[src/rtl/conv2d_mem_if.sv]
// conv2d_mem_if: request stream to block-RAM adapter with credit-limited in-order read response FIFO
module conv2d_mem_if #(
   parameter int DWIDTH     = 32,
   parameter int AWIDTH     = 14,
   parameter int MEM_LAT    = 2,
   parameter int RESP_DEPTH = 4
) (
   input  logic              clk,
   input  logic              rst,
   input  logic [31:0]       req_addr,
   input  logic              req_valid,
   output logic              req_ready,
   input  logic [DWIDTH-1:0] req_data,
   input  logic              req_write,
   output logic [DWIDTH-1:0] resp_data,
   output logic              resp_valid,
   input  logic              resp_ready,
   output logic [AWIDTH-1:0] ram_addr,
   output logic              ram_en,
   output logic              ram_we,
   output logic [DWIDTH-1:0] ram_din,
   input  logic [DWIDTH-1:0] ram_dout,
   output logic              idle,
   output logic              addr_err
);
   localparam int CW = $clog2(RESP_DEPTH) + 1;
   localparam int PW = $clog2(RESP_DEPTH);
   logic [CW-1:0]     outst, cnt;
   logic [MEM_LAT-1:0] tv, to;
   logic [DWIDTH-1:0] q [RESP_DEPTH];
   logic              in_range, accept, rd_acc, pop, push;
   logic [PW-1:0]     wi;
   logic [DWIDTH-1:0] push_data;
   assign in_range   = req_addr[31:AWIDTH] == '0;
   assign req_ready  = !rst & (req_write | (outst < CW'(RESP_DEPTH)));
   assign accept     = req_valid & req_ready;
   assign rd_acc     = accept & !req_write;
   assign ram_en     = accept & in_range;
   assign ram_we     = ram_en & req_write;
   assign ram_addr   = req_addr[AWIDTH-1:0];
   assign ram_din    = req_data;
   assign resp_valid = cnt != '0;
   assign resp_data  = q[0];
   assign pop        = resp_valid & resp_ready;
   assign push       = tv[MEM_LAT-1];
   assign push_data  = to[MEM_LAT-1] ? '0 : ram_dout;
   // credits guarantee the FIFO is not full whenever a tag reaches the last stage
   assign wi         = cnt[PW-1:0] - PW'(pop);
   assign idle       = outst == '0;
   always_ff @(posedge clk) begin
      if (rst) begin
         outst    <= '0;
         cnt      <= '0;
         tv       <= '0;
         to       <= '0;
         addr_err <= 1'b0;
      end else begin
         tv[0] <= rd_acc;
         to[0] <= !in_range;
         for (int i = 1; i < MEM_LAT; i++) begin
            tv[i] <= tv[i-1];
            to[i] <= to[i-1];
         end
         if (pop)
            for (int i = 0; i < RESP_DEPTH - 1; i++) q[i] <= q[i+1];
         if (push) q[wi] <= push_data;
         cnt   <= cnt + CW'(push) - CW'(pop);
         outst <= outst + CW'(rd_acc) - CW'(pop);
         if (accept & !in_range) addr_err <= 1'b1;
      end
   end
endmodule

[config.mk]
export PLATFORM = asap7
export DESIGN_NAME = conv2d_mem_if
export DESIGN_NICKNAME = d
export VERILOG_FILES = /design/src/rtl/conv2d_mem_if.sv
export SDC_FILE = /design/constraint.sdc
export NUM_CORES = 1
export LEC_CHECK = 0
export BUFFER_PORTS_ARGS = -buffer_cell BUFx4_ASAP7_75t_R
export CAP_MARGIN = 20
export CELL_PAD_IN_SITES_DETAIL_PLACEMENT = 1
export CELL_PAD_IN_SITES_GLOBAL_PLACEMENT = 2
export CORE_UTILIZATION = 38
export CORNER = TC
export CTS_CLUSTER_DIAMETER = 10
export CTS_CLUSTER_SIZE = 28
export DETAILED_ROUTE_END_ITERATION = 7
export PLACE_DENSITY_LB_ADDON = 0.1
export SLEW_MARGIN = 40
export SYNTH_ARGS = -nofsm -noshare
export SYNTH_HDL_FRONTEND = slang
export SYNTH_SLANG_ARGS = --single-unit
[constraint.sdc]
# times in ps, capacitances in fF
create_clock -name clk -period 865 [get_ports clk]
set_input_delay 43.25 -clock clk [delete_from_list [all_inputs] [get_ports clk]]
set_output_delay 43.25 -clock clk [all_outputs]
set_load 1 [all_outputs]
==> Word-level counts from Yosys, hierarchy flattened <==
Memories as Yosys holds them, arrays and structs flattened.
Cells that the tools add are included.
{ "classes": {"shift": 0, "muxes": 7, "n_lt_le_gt_ge": 1, "bitwise_logic": 8, "eq_ne": 0, "reduce_logical": 6, "n_addsub": 5, "n_div": 0, "mul": 0} }
{ "op_table": {"columns": ["operator", "count"], "rows": [
  ["$mux 32", 1],
  ["$logic_not 18->1", 1],
  ["$and 1x1->1", 7],
  ["$add 3x1->3", 2],
  ["$mux 1", 6],
  ["$sub 3x1->3", 2],
  ["$logic_not 1->1", 3],
  ["$logic_not 3->1", 1],
  ["$lt 3x3->1 const B", 1],
  ["$reduce_bool 3->1", 1],
  ["$sub 2x1->2", 1],
  ["$or 1x1->1", 1]
]} }
{ "word_totals": {"mem_bits_ro": 0, "ramBits": 128, "input_bits": 101, "latchBits": 0, "memories": 1, "word_cells": 33, "reg_bits": 11, "out_inout_bits": 84} }
{ "memory_table": {"columns": ["memory", "depth", "width", "read_ports", "rd_clocked_by_memory_dff", "wr", "line", "source"], "rows": [
  ["q", 4, 32, 4, 0, 4, "30", "logic [DWIDTH-1:0] q [RESP_DEPTH];"]
]} }

==> Depth between registers and ports, before layout <==
Gate-level depths: netlist (run 1).
{ "logic_depth": {"depth_word": 7, "ltp_mapped": 9, "mapped_depth_nobuf": 9} }

==> Worst setup path after synthesis (run 1) <==
Ideal clock, no wire load.
{ "synth_path": {"kind": "reg-to-reg", "startpoint": "reg cnt[0]", "endpoint": "reg cnt[2]", "path_buffers": 2, "path_stages_with_launch": 9, "slack_ps": 519.9, "required_time_ps": 847.8, "t_arrival_ps": 327.8, "path_cell_list": "DFFHQNx1 -> NAND3x2 -> BUFx2 -> BUFx3 -> AND3x1 -> FAx1 -> XOR2x2 -> XNOR2x2 -> AND2x2"} }
{ "synth_between": {"elab_chain_len": 3, "word_cells_on_any_way": 4} }
{ "synth_lines": {"columns": ["item", "line", "source"], "rows": [
  ["start, declared", "28", "logic [CW-1:0] outst, cnt;"],
  ["start signal, assigned", "67", "cnt <= cnt + CW'(push) - CW'(pop);"],
  ["$reduce_bool 3->1", "42", "assign resp_valid = cnt != '0;"],
  ["named net resp_valid", "16", "output logic resp_valid,"],
  ["$and 1x1->1", "44", "assign pop = resp_valid & resp_ready;"],
  ["$sub 3x1->3", "67", null]
]} }
The timed path passes the listed nets, and every way through them passes these cells.
A chain may end at the register's enable or synchronous reset.

==> results of run 1 <==
## layout by cell type, fill, tap and decap left out, types with 2 or more instances in the layout
master	synthesis	layout
BUFx4	1	93
BUFx2	104	36
AND3x1	69	69
XNOR2x2	4	4
BUFx10	0	18
BUFx4f	6	6
BUFx6f	7	4
AO221x1	33	33
AOI21x1	65	65
INVx1	37	37
NAND3x2	2	2
FAx1	2	2
INVx3	1	6
INVx2	3	3
OR4x1	6	6
BUFx24	0	3
AND2x2	36	36
AO32x1	63	63
OA21x2	34	34
OAI21x1	33	33
BUFx3	12	10
BUFx16f	0	3
AND4x1	5	5
NAND2x1	69	69
AOI22x1	32	32
BUFx12	0	6
NOR2x1	6	6
OR3x1	38	38
DFFHQNx1	139	138
## per-stage QoR
step,std cells,instance area [µm²]
4_1_cts,994,122.6
5_1_grt,996,123.1
3_5_place_dp,928,114.1
6_report,996,123.1
3_3_place_gp,914,111.4
2_1_floorplan,821,108.9
## synth_stat cells
master and count:
FAx1 2, NOR2x2 1, BUFx4 1, AO32x1 63
OR5x1 1, AND3x1 69, OA211x2 1, DFFHQNx1 139
AOI21x1 65, BUFx6f 7, OA21x2 34, AOI22x1 32
INVx3 1, NAND2x1 69, OA31x2 1, BUFx12f 4
NOR2x1 6, XOR2x2 1, OR2x2 1, INVx1 37
NAND3x2 2, AOI211x1 1, BUFx2 104, AO221x1 33
AND2x2 36, AO21x1 1, OR3x1 38, AND4x1 5
XNOR2x2 4, BUFx4f 6, NAND2x2 1, OR4x1 6
BUFx3 12, INVx2 3, OAI21x1 33, XOR2x1 1
## cells by family after synthesis
kind of cell	synth area share, %
AO/OA/AOI/OAI	29.69
adder cells (fa/ha/maj)	0.3749
buffers and inverters	12.28
XOR/XNOR	0.8972
AND/OR/NAND/NOR	19.54
flip-flops	37.23
## metal layers
metal	share of wire (%)	GRT usage (%)	vias to the layer above
M7	0	0	-
M3	49	18.73	421
M4	8.2	2.900	94
M5	2.7	2.124	26
M2	40	21.26	4524
M6	0.26	0.2951	0
M1	-	-	2992
## power breakdown
part,internal (mW),switching (mW),total (mW)
clock network,0.134,0.0802,0.214
logic,0.165,0.138,0.303
registers,0.332,0.0575,0.389
total,0.631,0.276,0.907
## how the worst min path moves through the flow
stage / endpoint / slack [ps]
after floorplan: to[1] / 48
after global placement: to[1] / 49
after detailed placement: to[1] / 50
after CTS: tv[0] / 7
after global routing: q[2][22] / 4
final: tv[0] / 8
## state kept, by name (all words and copies together), names as in the netlist
signal    count
q           128
cnt           3
outst         3
to            2
tv            2
addr_err      1
## worst max-delay path, stage by stage, from the launching register on
cell and delay, ps:
DFFHQNx1 86, OR3x1 28, OA31x2 91, NOR2x2 79
BUFx12 56, OAI21x1 16
## final cells by class
class	instances	area share [%]
flip-flops and latches	139	32.95
clock inverters	6	0.3790
multi-input cells	507	44.66
clock buffers	26	4.441
well taps	124	2.937
inverters	41	1.516
repair buffers	153	13.12
## what timing repair did
item,in CTS,in global routing
hold buffers,34,0
endpoints found under the hold margin,37,0
gates resized for setup,0,0
setup buffers,0,0
==> summary.md, run 1 <==
Placed design
• 1.705 mm — estimated wirelength of the detail-placed design
• 0.5231 — final estimated routing congestion in global placement
• 92 — count of input and output buffers
• 430.8 ps — post-placement setup slack

Clocking
• built — CTS tree
• 139 — number of sinks handled by clock tree synthesis
• 2 — CTS max path bufs
• 4 — # H-tree levels
• 18 ps — clock-pin slew on the worst setup and hold paths
• BUFx4 — cell at the root of the clock tree
• 17 — total CTS buffers
• 86 ps — clock latency at the later pin of the worst-skew pair

Setup path
• cnt[0] — worst flop-to-flop path startpoint
• 454 ps — Crit path arrival time
• flip-flop — kind of capture point of the worst setup path
• 935 ps — required time reported for the critical path endpoint
• q[3][25] — worst setup path endpoint
• q[3][25] — reg2reg end
• 480 ps — reg2reg setup slack
• reg -> reg — critical setup path kind
• cnt[0] — crit path launch
• 33 — critical path peak fanout
• 5 — worst r2r path cells
• flip-flop — Startpoint Class

Detailed routing
• 225 µm — wire length on M4
• 4 — iteration count of the initial detailed-routing pass
• 2.743 µm — WL per Instance
• 1.094 mm — total routed wire length on the M2 layer
• 8,057 — number of vias after detailed routing
• 246 — first-iteration detailed-routing DRC count
• 2.732 mm — routed wire length
• 8.089 — via density per instance
• 0 — DRC violation count after routing
• 0 — final antenna-violating net count
• 1.330 mm — length of routed M3 wiring

Yosys
• DFFHQNx1 — cell taking the most area after synthesis
• 108.9 µm² — summed instance area of the synthesized netlist
• 37.23% — area fraction of the dominant cell type after synthesis
• 924 — Mapped Nets
• 821 — count of mapped cells out of synthesis
• 1 — count of synthesis-stage warnings from yosys
• 36 — count of different cell masters after synthesis
• 139 — number of synthesized register bits
• 0.1326 µm² — post-synthesis average cell area
• DFFHQNx1 (37%), BUFx2 (7.0%), AOI21x1 (7.0%) — Synth area leaders
• 37.23% — register area share after synthesis

Global route
• 7,826 — number of global-route vias before repair
• 4.229 mm — global-route wire length before repair
• 0 — GRT overflow
• 76 — maximum number of pins on one net before global-route repair
• 9.292% — overall global routing resource usage

Power and ir drop
• 906.8 µW — total power consumption of the routed design
• 1.675 mV — peak supply drop
• 110.8 nW — leakage power
• 7365 nW/µm² — power per unit of standard cell area

Finish
• 1,686 — number of inserted filler cells in the final layout
• 40.56 µm² — Register Area
• 0 — diode insertion count for antenna repair
• 31.19% — share of post-route cells with drive strength above 1
• 962 — nets@finish
• 13.07% — P&R area growth vs syn
• 54.98 µm² — area used by multi-input combinational logic
• 43.65% — Core Util, Final

Timing
• 46.75% — slew margin rel.
• 384.8 ps — min Tclk post-route
• 0 ps — setup TNS
• 2599 MHz — fmax
• 0 — max-slew violation count
• 44.48% — final period utilization
• 0 — number of endpoints with negative hold slack in the final report
• 0 — total of endpoints with negative setup slack in the final report
• no — RSZ-0062 raised after global routing
• 7.820 ps — worst slack on hold paths
• 480.2 ps — Final Worst Setup Slack
• 170.4 ps — measured slew at the worst slew-check pin
• 7.048 ps — skew final

Min path
• 3 — number of cells on the worst hold path
• in -> reg — class of the most critical hold timing path
• req_write — HP Start

Die
• 38.61% — Initial Utilization
• 358.2 µm² — die footprint
• 18.93 µm — overall die width
• 18.93 µm — die height
• 62 — row count
• 185 — # IOs
• 282.0 µm² — total core area

Flow run
• 0 — number of max-capacitance violations reported

Status
• finished, final reports clean — result of the run

Note: power is estimated with default switching activity, not from simulation.
==> run 2: changes to the inputs <==
- CORE_UTILIZATION: 38 -> 32
- clock period: 865 -> 320 ps (I/O delays scaled with it)
==> summary.md, run 2 (synthesis gave the netlist of run 1 again) <==
Status
• finished, violations left — result of the run
• negative setup slack — violated checks

Clocking
• 2 — CTS max path bufs
• 17 — total CTS buffers
• BUFx4 — cell at the root of the clock tree
• 4 — # H-tree levels
• 85 ps — clock latency at the later pin of the worst-skew pair
• built — CTS tree
• 139 — number of sinks handled by clock tree synthesis
• 16 ps — clock-pin slew on the worst setup and hold paths

Setup path
• flip-flop — kind of capture point of the worst setup path
• 409 ps — Crit path arrival time
• 45 — critical path peak fanout
• NAND3x2 — Most Frequent Cell on Critical Path
• DFFHQNx2 — slowest library cell on the worst path
• reg -> reg — critical setup path kind
• flip-flop — Startpoint Class
• 399 ps — required time reported for the critical path endpoint
• 71 ps — slowest cell delay on critical path
• NAND3x2 -> BUFx6f -> NAND3x2 -> BUFx8 -> AOI21x1 -> AO32x1 -> BUFx2 — list of cells traversed by the critical path

Timing
• 5.578 ps — skew final
• 13 — total of endpoints with negative setup slack in the final report
• 63.39% — slew margin rel.
• 103.2% — final period utilization
• no — RSZ-0062 raised after global routing
• 6.704 ps — worst slack on hold paths
• 3029 MHz — fmax
• 0 — number of endpoints with negative hold slack in the final report
• 117.1 ps — measured slew at the worst slew-check pin
• 330.1 ps — min Tclk post-route
• -10.09 ps — Final Worst Setup Slack
• 0 — max-slew violation count

Flow run
• 0 — number of max-capacitance violations reported

Global route
• 8,484 — number of global-route vias before repair
• 8.757% — overall global routing resource usage
• 4.540 mm — global-route wire length before repair
• 0 — GRT overflow
• 52 — maximum number of pins on one net before global-route repair

Detailed routing
• 4 — iteration count of the initial detailed-routing pass
• 8,441 — number of vias after detailed routing
• 1.175 mm — total routed wire length on the M2 layer
• 7.794 — via density per instance
• 1.481 mm — length of routed M3 wiring
• 0 — final antenna-violating net count
• 2.747 µm — WL per Instance
• 184 — first-iteration detailed-routing DRC count
• 2.975 mm — routed wire length
• 228 µm — wire length on M4
• 0 — DRC violation count after routing

Finish
• 128 — max FFs per register
• 36.85% — share of post-route cells with drive strength above 1
• 1,083 — non-filler cells in the finished layout
• 1,039 — nets@finish
• 37.70% — Core Util, Final
• 127.5 µm² — Layout Cell Area excl Fill
• 17.06% — P&R area growth vs syn
• q — register with the most flip-flops
• DFFHQNx1 (136), BUFx2 (108), BUFx4 (93), AND3x1 (69), NAND2x1 (69) — most frequent cells in the layout
• q: 128 flops, cnt: 3 flops, outst: 3 flops — Regs by FF count
• DFFHQNx1 — most frequent standard cell in the layout excluding fill and tap cells
• 0 — diode insertion count for antenna repair

Placed design
• 1.765 mm — estimated wirelength of the detail-placed design
• 945 — number of cells after detailed placement
• 114.2 µm² — post-detailed-placement cell area
• 92 — count of input and output buffers
• 0.5359 — final estimated routing congestion in global placement

Die
• 20.45 µm — die height
• 418.0 µm² — die footprint
• 185 — # IOs
• 20.45 µm — overall die width
• 68 — row count
• 338.1 µm² — total core area
• 32.21% — Initial Utilization

Power and ir drop
• 4.165 mV — peak supply drop
• 113.1 nW — leakage power
• 19,460 nW/µm² — power per unit of standard cell area

Min path
• in -> reg — class of the most critical hold timing path

## run 2: per-layer routing
| metal | GRT usage [%] | part of all wire, % | vias up |
|---|---|---|---|
| M1 | - | - | 3144 |
| M6 | 0.1068 | 0.067 | 0 |
| M2 | 19.17 | 39 | 4754 |
| M4 | 2.728 | 7.7 | 116 |
| M7 | 0 | 0 | - |
| M5 | 2.096 | 2.9 | 12 |
| M3 | 18.38 | 50 | 415 |
## run 2: layout make-up
cell class | count | area [µm²]
multi-input cells | 507 | 54.98
fillers | 1953 | 210.6
inverters | 41 | 1.866
repair buffers | 230 | 20.73
well taps | 136 | 3.966
clock inverters | 8 | 0.6415
flip-flops and latches | 139 | 40.59
clock buffers | 22 | 4.680
## run 2: metrics by stage
step	setup WS [ps]	power (mW)	TNS [ps]
6_report	-10.09	2.481	-65.75
3_5_place_dp	13.19	1.900	0
5_1_grt	1.572	2.567	0
2_1_floorplan	4.343	1.714	0
3_3_place_gp	15.83	1.884	0
4_1_cts	8.399	2.493	0
## run 2: repair_timing
action	CTS	global route
setup endpoints to repair	0	26
gates resized for setup	0	4
hold buffers	106	2
setup buffers	0	0
endpoints found under the hold margin	133	2
## run 2: path summary, 6_finish.rpt
check,startpoint,slack (ps),end,cells past startpoint
min reg2reg,tv[0],46,tv[1],1
min,req_addr[15],7,addr_err,4
max reg2reg,cnt[2],-10,q[2][23],7
max,cnt[2],-10,q[2][23],7
## run 2: power by group
part           switching [mW]  internal (mW)  leakage [nW]
Combinational           0.401          0.494          73.8
Clock                   0.220          0.316          7.76
Sequential              0.152          0.898          31.6
Total                   0.773           1.71           113
## run 2: worst max-delay path: cells and delay by family (launching register included)
kind                   cells  cell delay [ps]
buffers and inverters      3               97
AOI/OAI and AO/OA          2               51
and+or+nand+nor            2               59
DFF                        1               71
==> run 3: changes to the inputs <==
- REMOVE_ABC_BUFFERS: not set -> 1
==> summary.md, run 3 (synthesis gave the netlist of run 1 again) <==
Status
• finished, final reports clean — result of the run

Power and ir drop
• 787.6 µW — power spent charging and discharging nets
• 5.424 mV — peak supply drop
• 1.752 mW — internal power summed over all cells
• 115.7 nW — leakage power
• 19,720 nW/µm² — power per unit of standard cell area
• 22.9% — power share of the clock group
• 35.9% — part of the total power dissipated in combinational logic
• 41.2% — portion of total power attributed to sequential cells
• 31.01% — switching share of power

Setup path
• 400 ps — required time reported for the critical path endpoint
• 43 — critical path peak fanout
• 3 — buffer and inverter count on the worst path
• flip-flop — Startpoint Class
• DFFHQNx2 — slowest library cell on the worst path
• reg -> reg — critical setup path kind
• 75 ps — slowest cell delay on critical path
• 385 ps — Crit path arrival time
• flip-flop — kind of capture point of the worst setup path
• buffers and inverters — Worst path top cell family by delay
• NAND3x2 -> BUFx10 -> AND3x1 -> BUFx3 -> NAND2x1 -> AO32x1 -> BUFx2 — list of cells traversed by the critical path

Timing
• 0 — total of endpoints with negative setup slack in the final report
• 304.4 ps — min Tclk post-route
• 67.58% — slew margin rel.
• no — RSZ-0062 raised after global routing
• 15.56 ps — Final Worst Setup Slack
• 6.483 ps — skew final
• 95.14% — final period utilization
• 103.8 ps — measured slew at the worst slew-check pin
• 0 — number of endpoints with negative hold slack in the final report
• 0 — max-slew violation count
• 2.981 ps — worst slack on hold paths
• 3285 MHz — fmax

Global route
• 0 — GRT overflow
• 8,627 — number of global-route vias before repair
• 4.827 mm — global-route wire length before repair
• 9.462% — overall global routing resource usage
• 58 — maximum number of pins on one net before global-route repair

Detailed routing
• 0 — final antenna-violating net count
• 3.247 mm — routed wire length
• 178 — first-iteration detailed-routing DRC count
• 291 µm — wire length on M4
• 1.531 mm — length of routed M3 wiring
• 4 — iteration count of the initial detailed-routing pass
• 2.971 µm — WL per Instance
• 0 — DRC violation count after routing
• 1.243 mm — total routed wire length on the M2 layer
• 8,755 — number of vias after detailed routing
• 8.010 — via density per instance

Finish
• 128 — max FFs per register
• 37.41% — share of post-route cells with drive strength above 1
• q: 128 flops, cnt: 3 flops, outst: 3 flops — Regs by FF count
• 0 — diode insertion count for antenna repair
• q — register with the most flip-flops
• 1,093 — non-filler cells in the finished layout
• DFFHQNx1 (137), BUFx2 (107), BUFx4 (93), AND3x1 (69), NAND2x1 (69) — most frequent cells in the layout
• 40.58 µm² — Register Area
• 54.98 µm² — area used by multi-input combinational logic
• DFFHQNx1 — most frequent standard cell in the layout excluding fill and tap cells
• 18.32% — P&R area growth vs syn
• 1,951 — number of inserted filler cells in the final layout
• 1,047 — nets@finish

Flow run
• 0 — number of max-capacitance violations reported

Die
• 68 — row count
• 185 — # IOs
• 32.21% — Initial Utilization
• 20.45 µm — overall die width
• 418.0 µm² — die footprint
• 20.45 µm — die height
• 338.1 µm² — total core area

Placed design
• 0.5392 — final estimated routing congestion in global placement
• 13.71 ps — post-placement setup slack
• 92 — count of input and output buffers
• 1.990 mm — estimated wirelength of the detail-placed design
• 954 — number of cells after detailed placement

Clocking
• 2 — CTS max path bufs
• 4 — # H-tree levels
• 17 ps — clock-pin slew on the worst setup and hold paths
• 139 — number of sinks handled by clock tree synthesis
• 86 ps — clock latency at the later pin of the worst-skew pair
• 17 — total CTS buffers
• built — CTS tree
• BUFx4 — cell at the root of the clock tree
• 0 — number of setup buffers added after CTS

Min path
• in -> reg — class of the most critical hold timing path

[run 3: area by class of cell]
cell class	count	area share, %
clock buffer	23	3.972
inverter	41	1.449
clock inverter	9	0.6338
tap	136	3.078
sequential	139	31.50
multi-input combinational	507	42.68
timing repair buffer	238	16.69
[run 3: through the flow]
stage	total power [mW]	instance area (µm²)	setup TNS [ps]	utilization, %
after floorplan	1.646	97.38	-20248	-
after global placement	1.890	115.0	0	34.01
after detailed placement	1.907	115.0	0	34.01
after CTS	2.551	128.6	0	38.03
after global routing	2.626	128.8	0	38.11
final	2.540	128.8	0	38.11
[run 3: power by group through the flow]
stage          logic, mW  clock network (mW)  registers (mW)
6_report           0.912               0.582            1.05
3_3_place_gp       0.829                   0            1.06
5_1_grt            0.962               0.606            1.06
2_1_floorplan      0.593                   0            1.05
3_5_place_dp       0.840                   0            1.07
4_1_cts            0.915               0.589            1.05
[run 3: repair_timing]
action	in CTS	in global routing
hold endpoints to repair	133	2
resized for setup	0	4
hold buffers	105	2
endpoints found under the setup margin	0	20
[run 3: metal layers]
metal,GRT usage (%),up-vias,share of wire [%]
M7,0,-,0.031
M6,2.320,12,2.6
M5,2.096,74,2.9
M4,3.691,126,9.0
M3,18.67,463,47
M2,20.36,4918,38
M1,-,3162,-
[run 3: worst paths after layout]
path	slack [ps]	startpoint	depth (start not counted)	to
worst max register to register	16	cnt[2]	7	q[2][11]
worst min-delay path	3	req_addr[20]	4	addr_err
worst min register to register	47	tv[0]	1	tv[1]
worst max-delay path	16	cnt[2]	7	q[2][11]
[run 3: worst reg2reg max path, stage delays in order (launching register included)]
cell,delay [ps]
DFFHQNx2,75
NAND3x2,26
BUFx10,41
AND3x1,42
BUFx3,46
NAND2x1,19
AO32x1,31
BUFx2,19
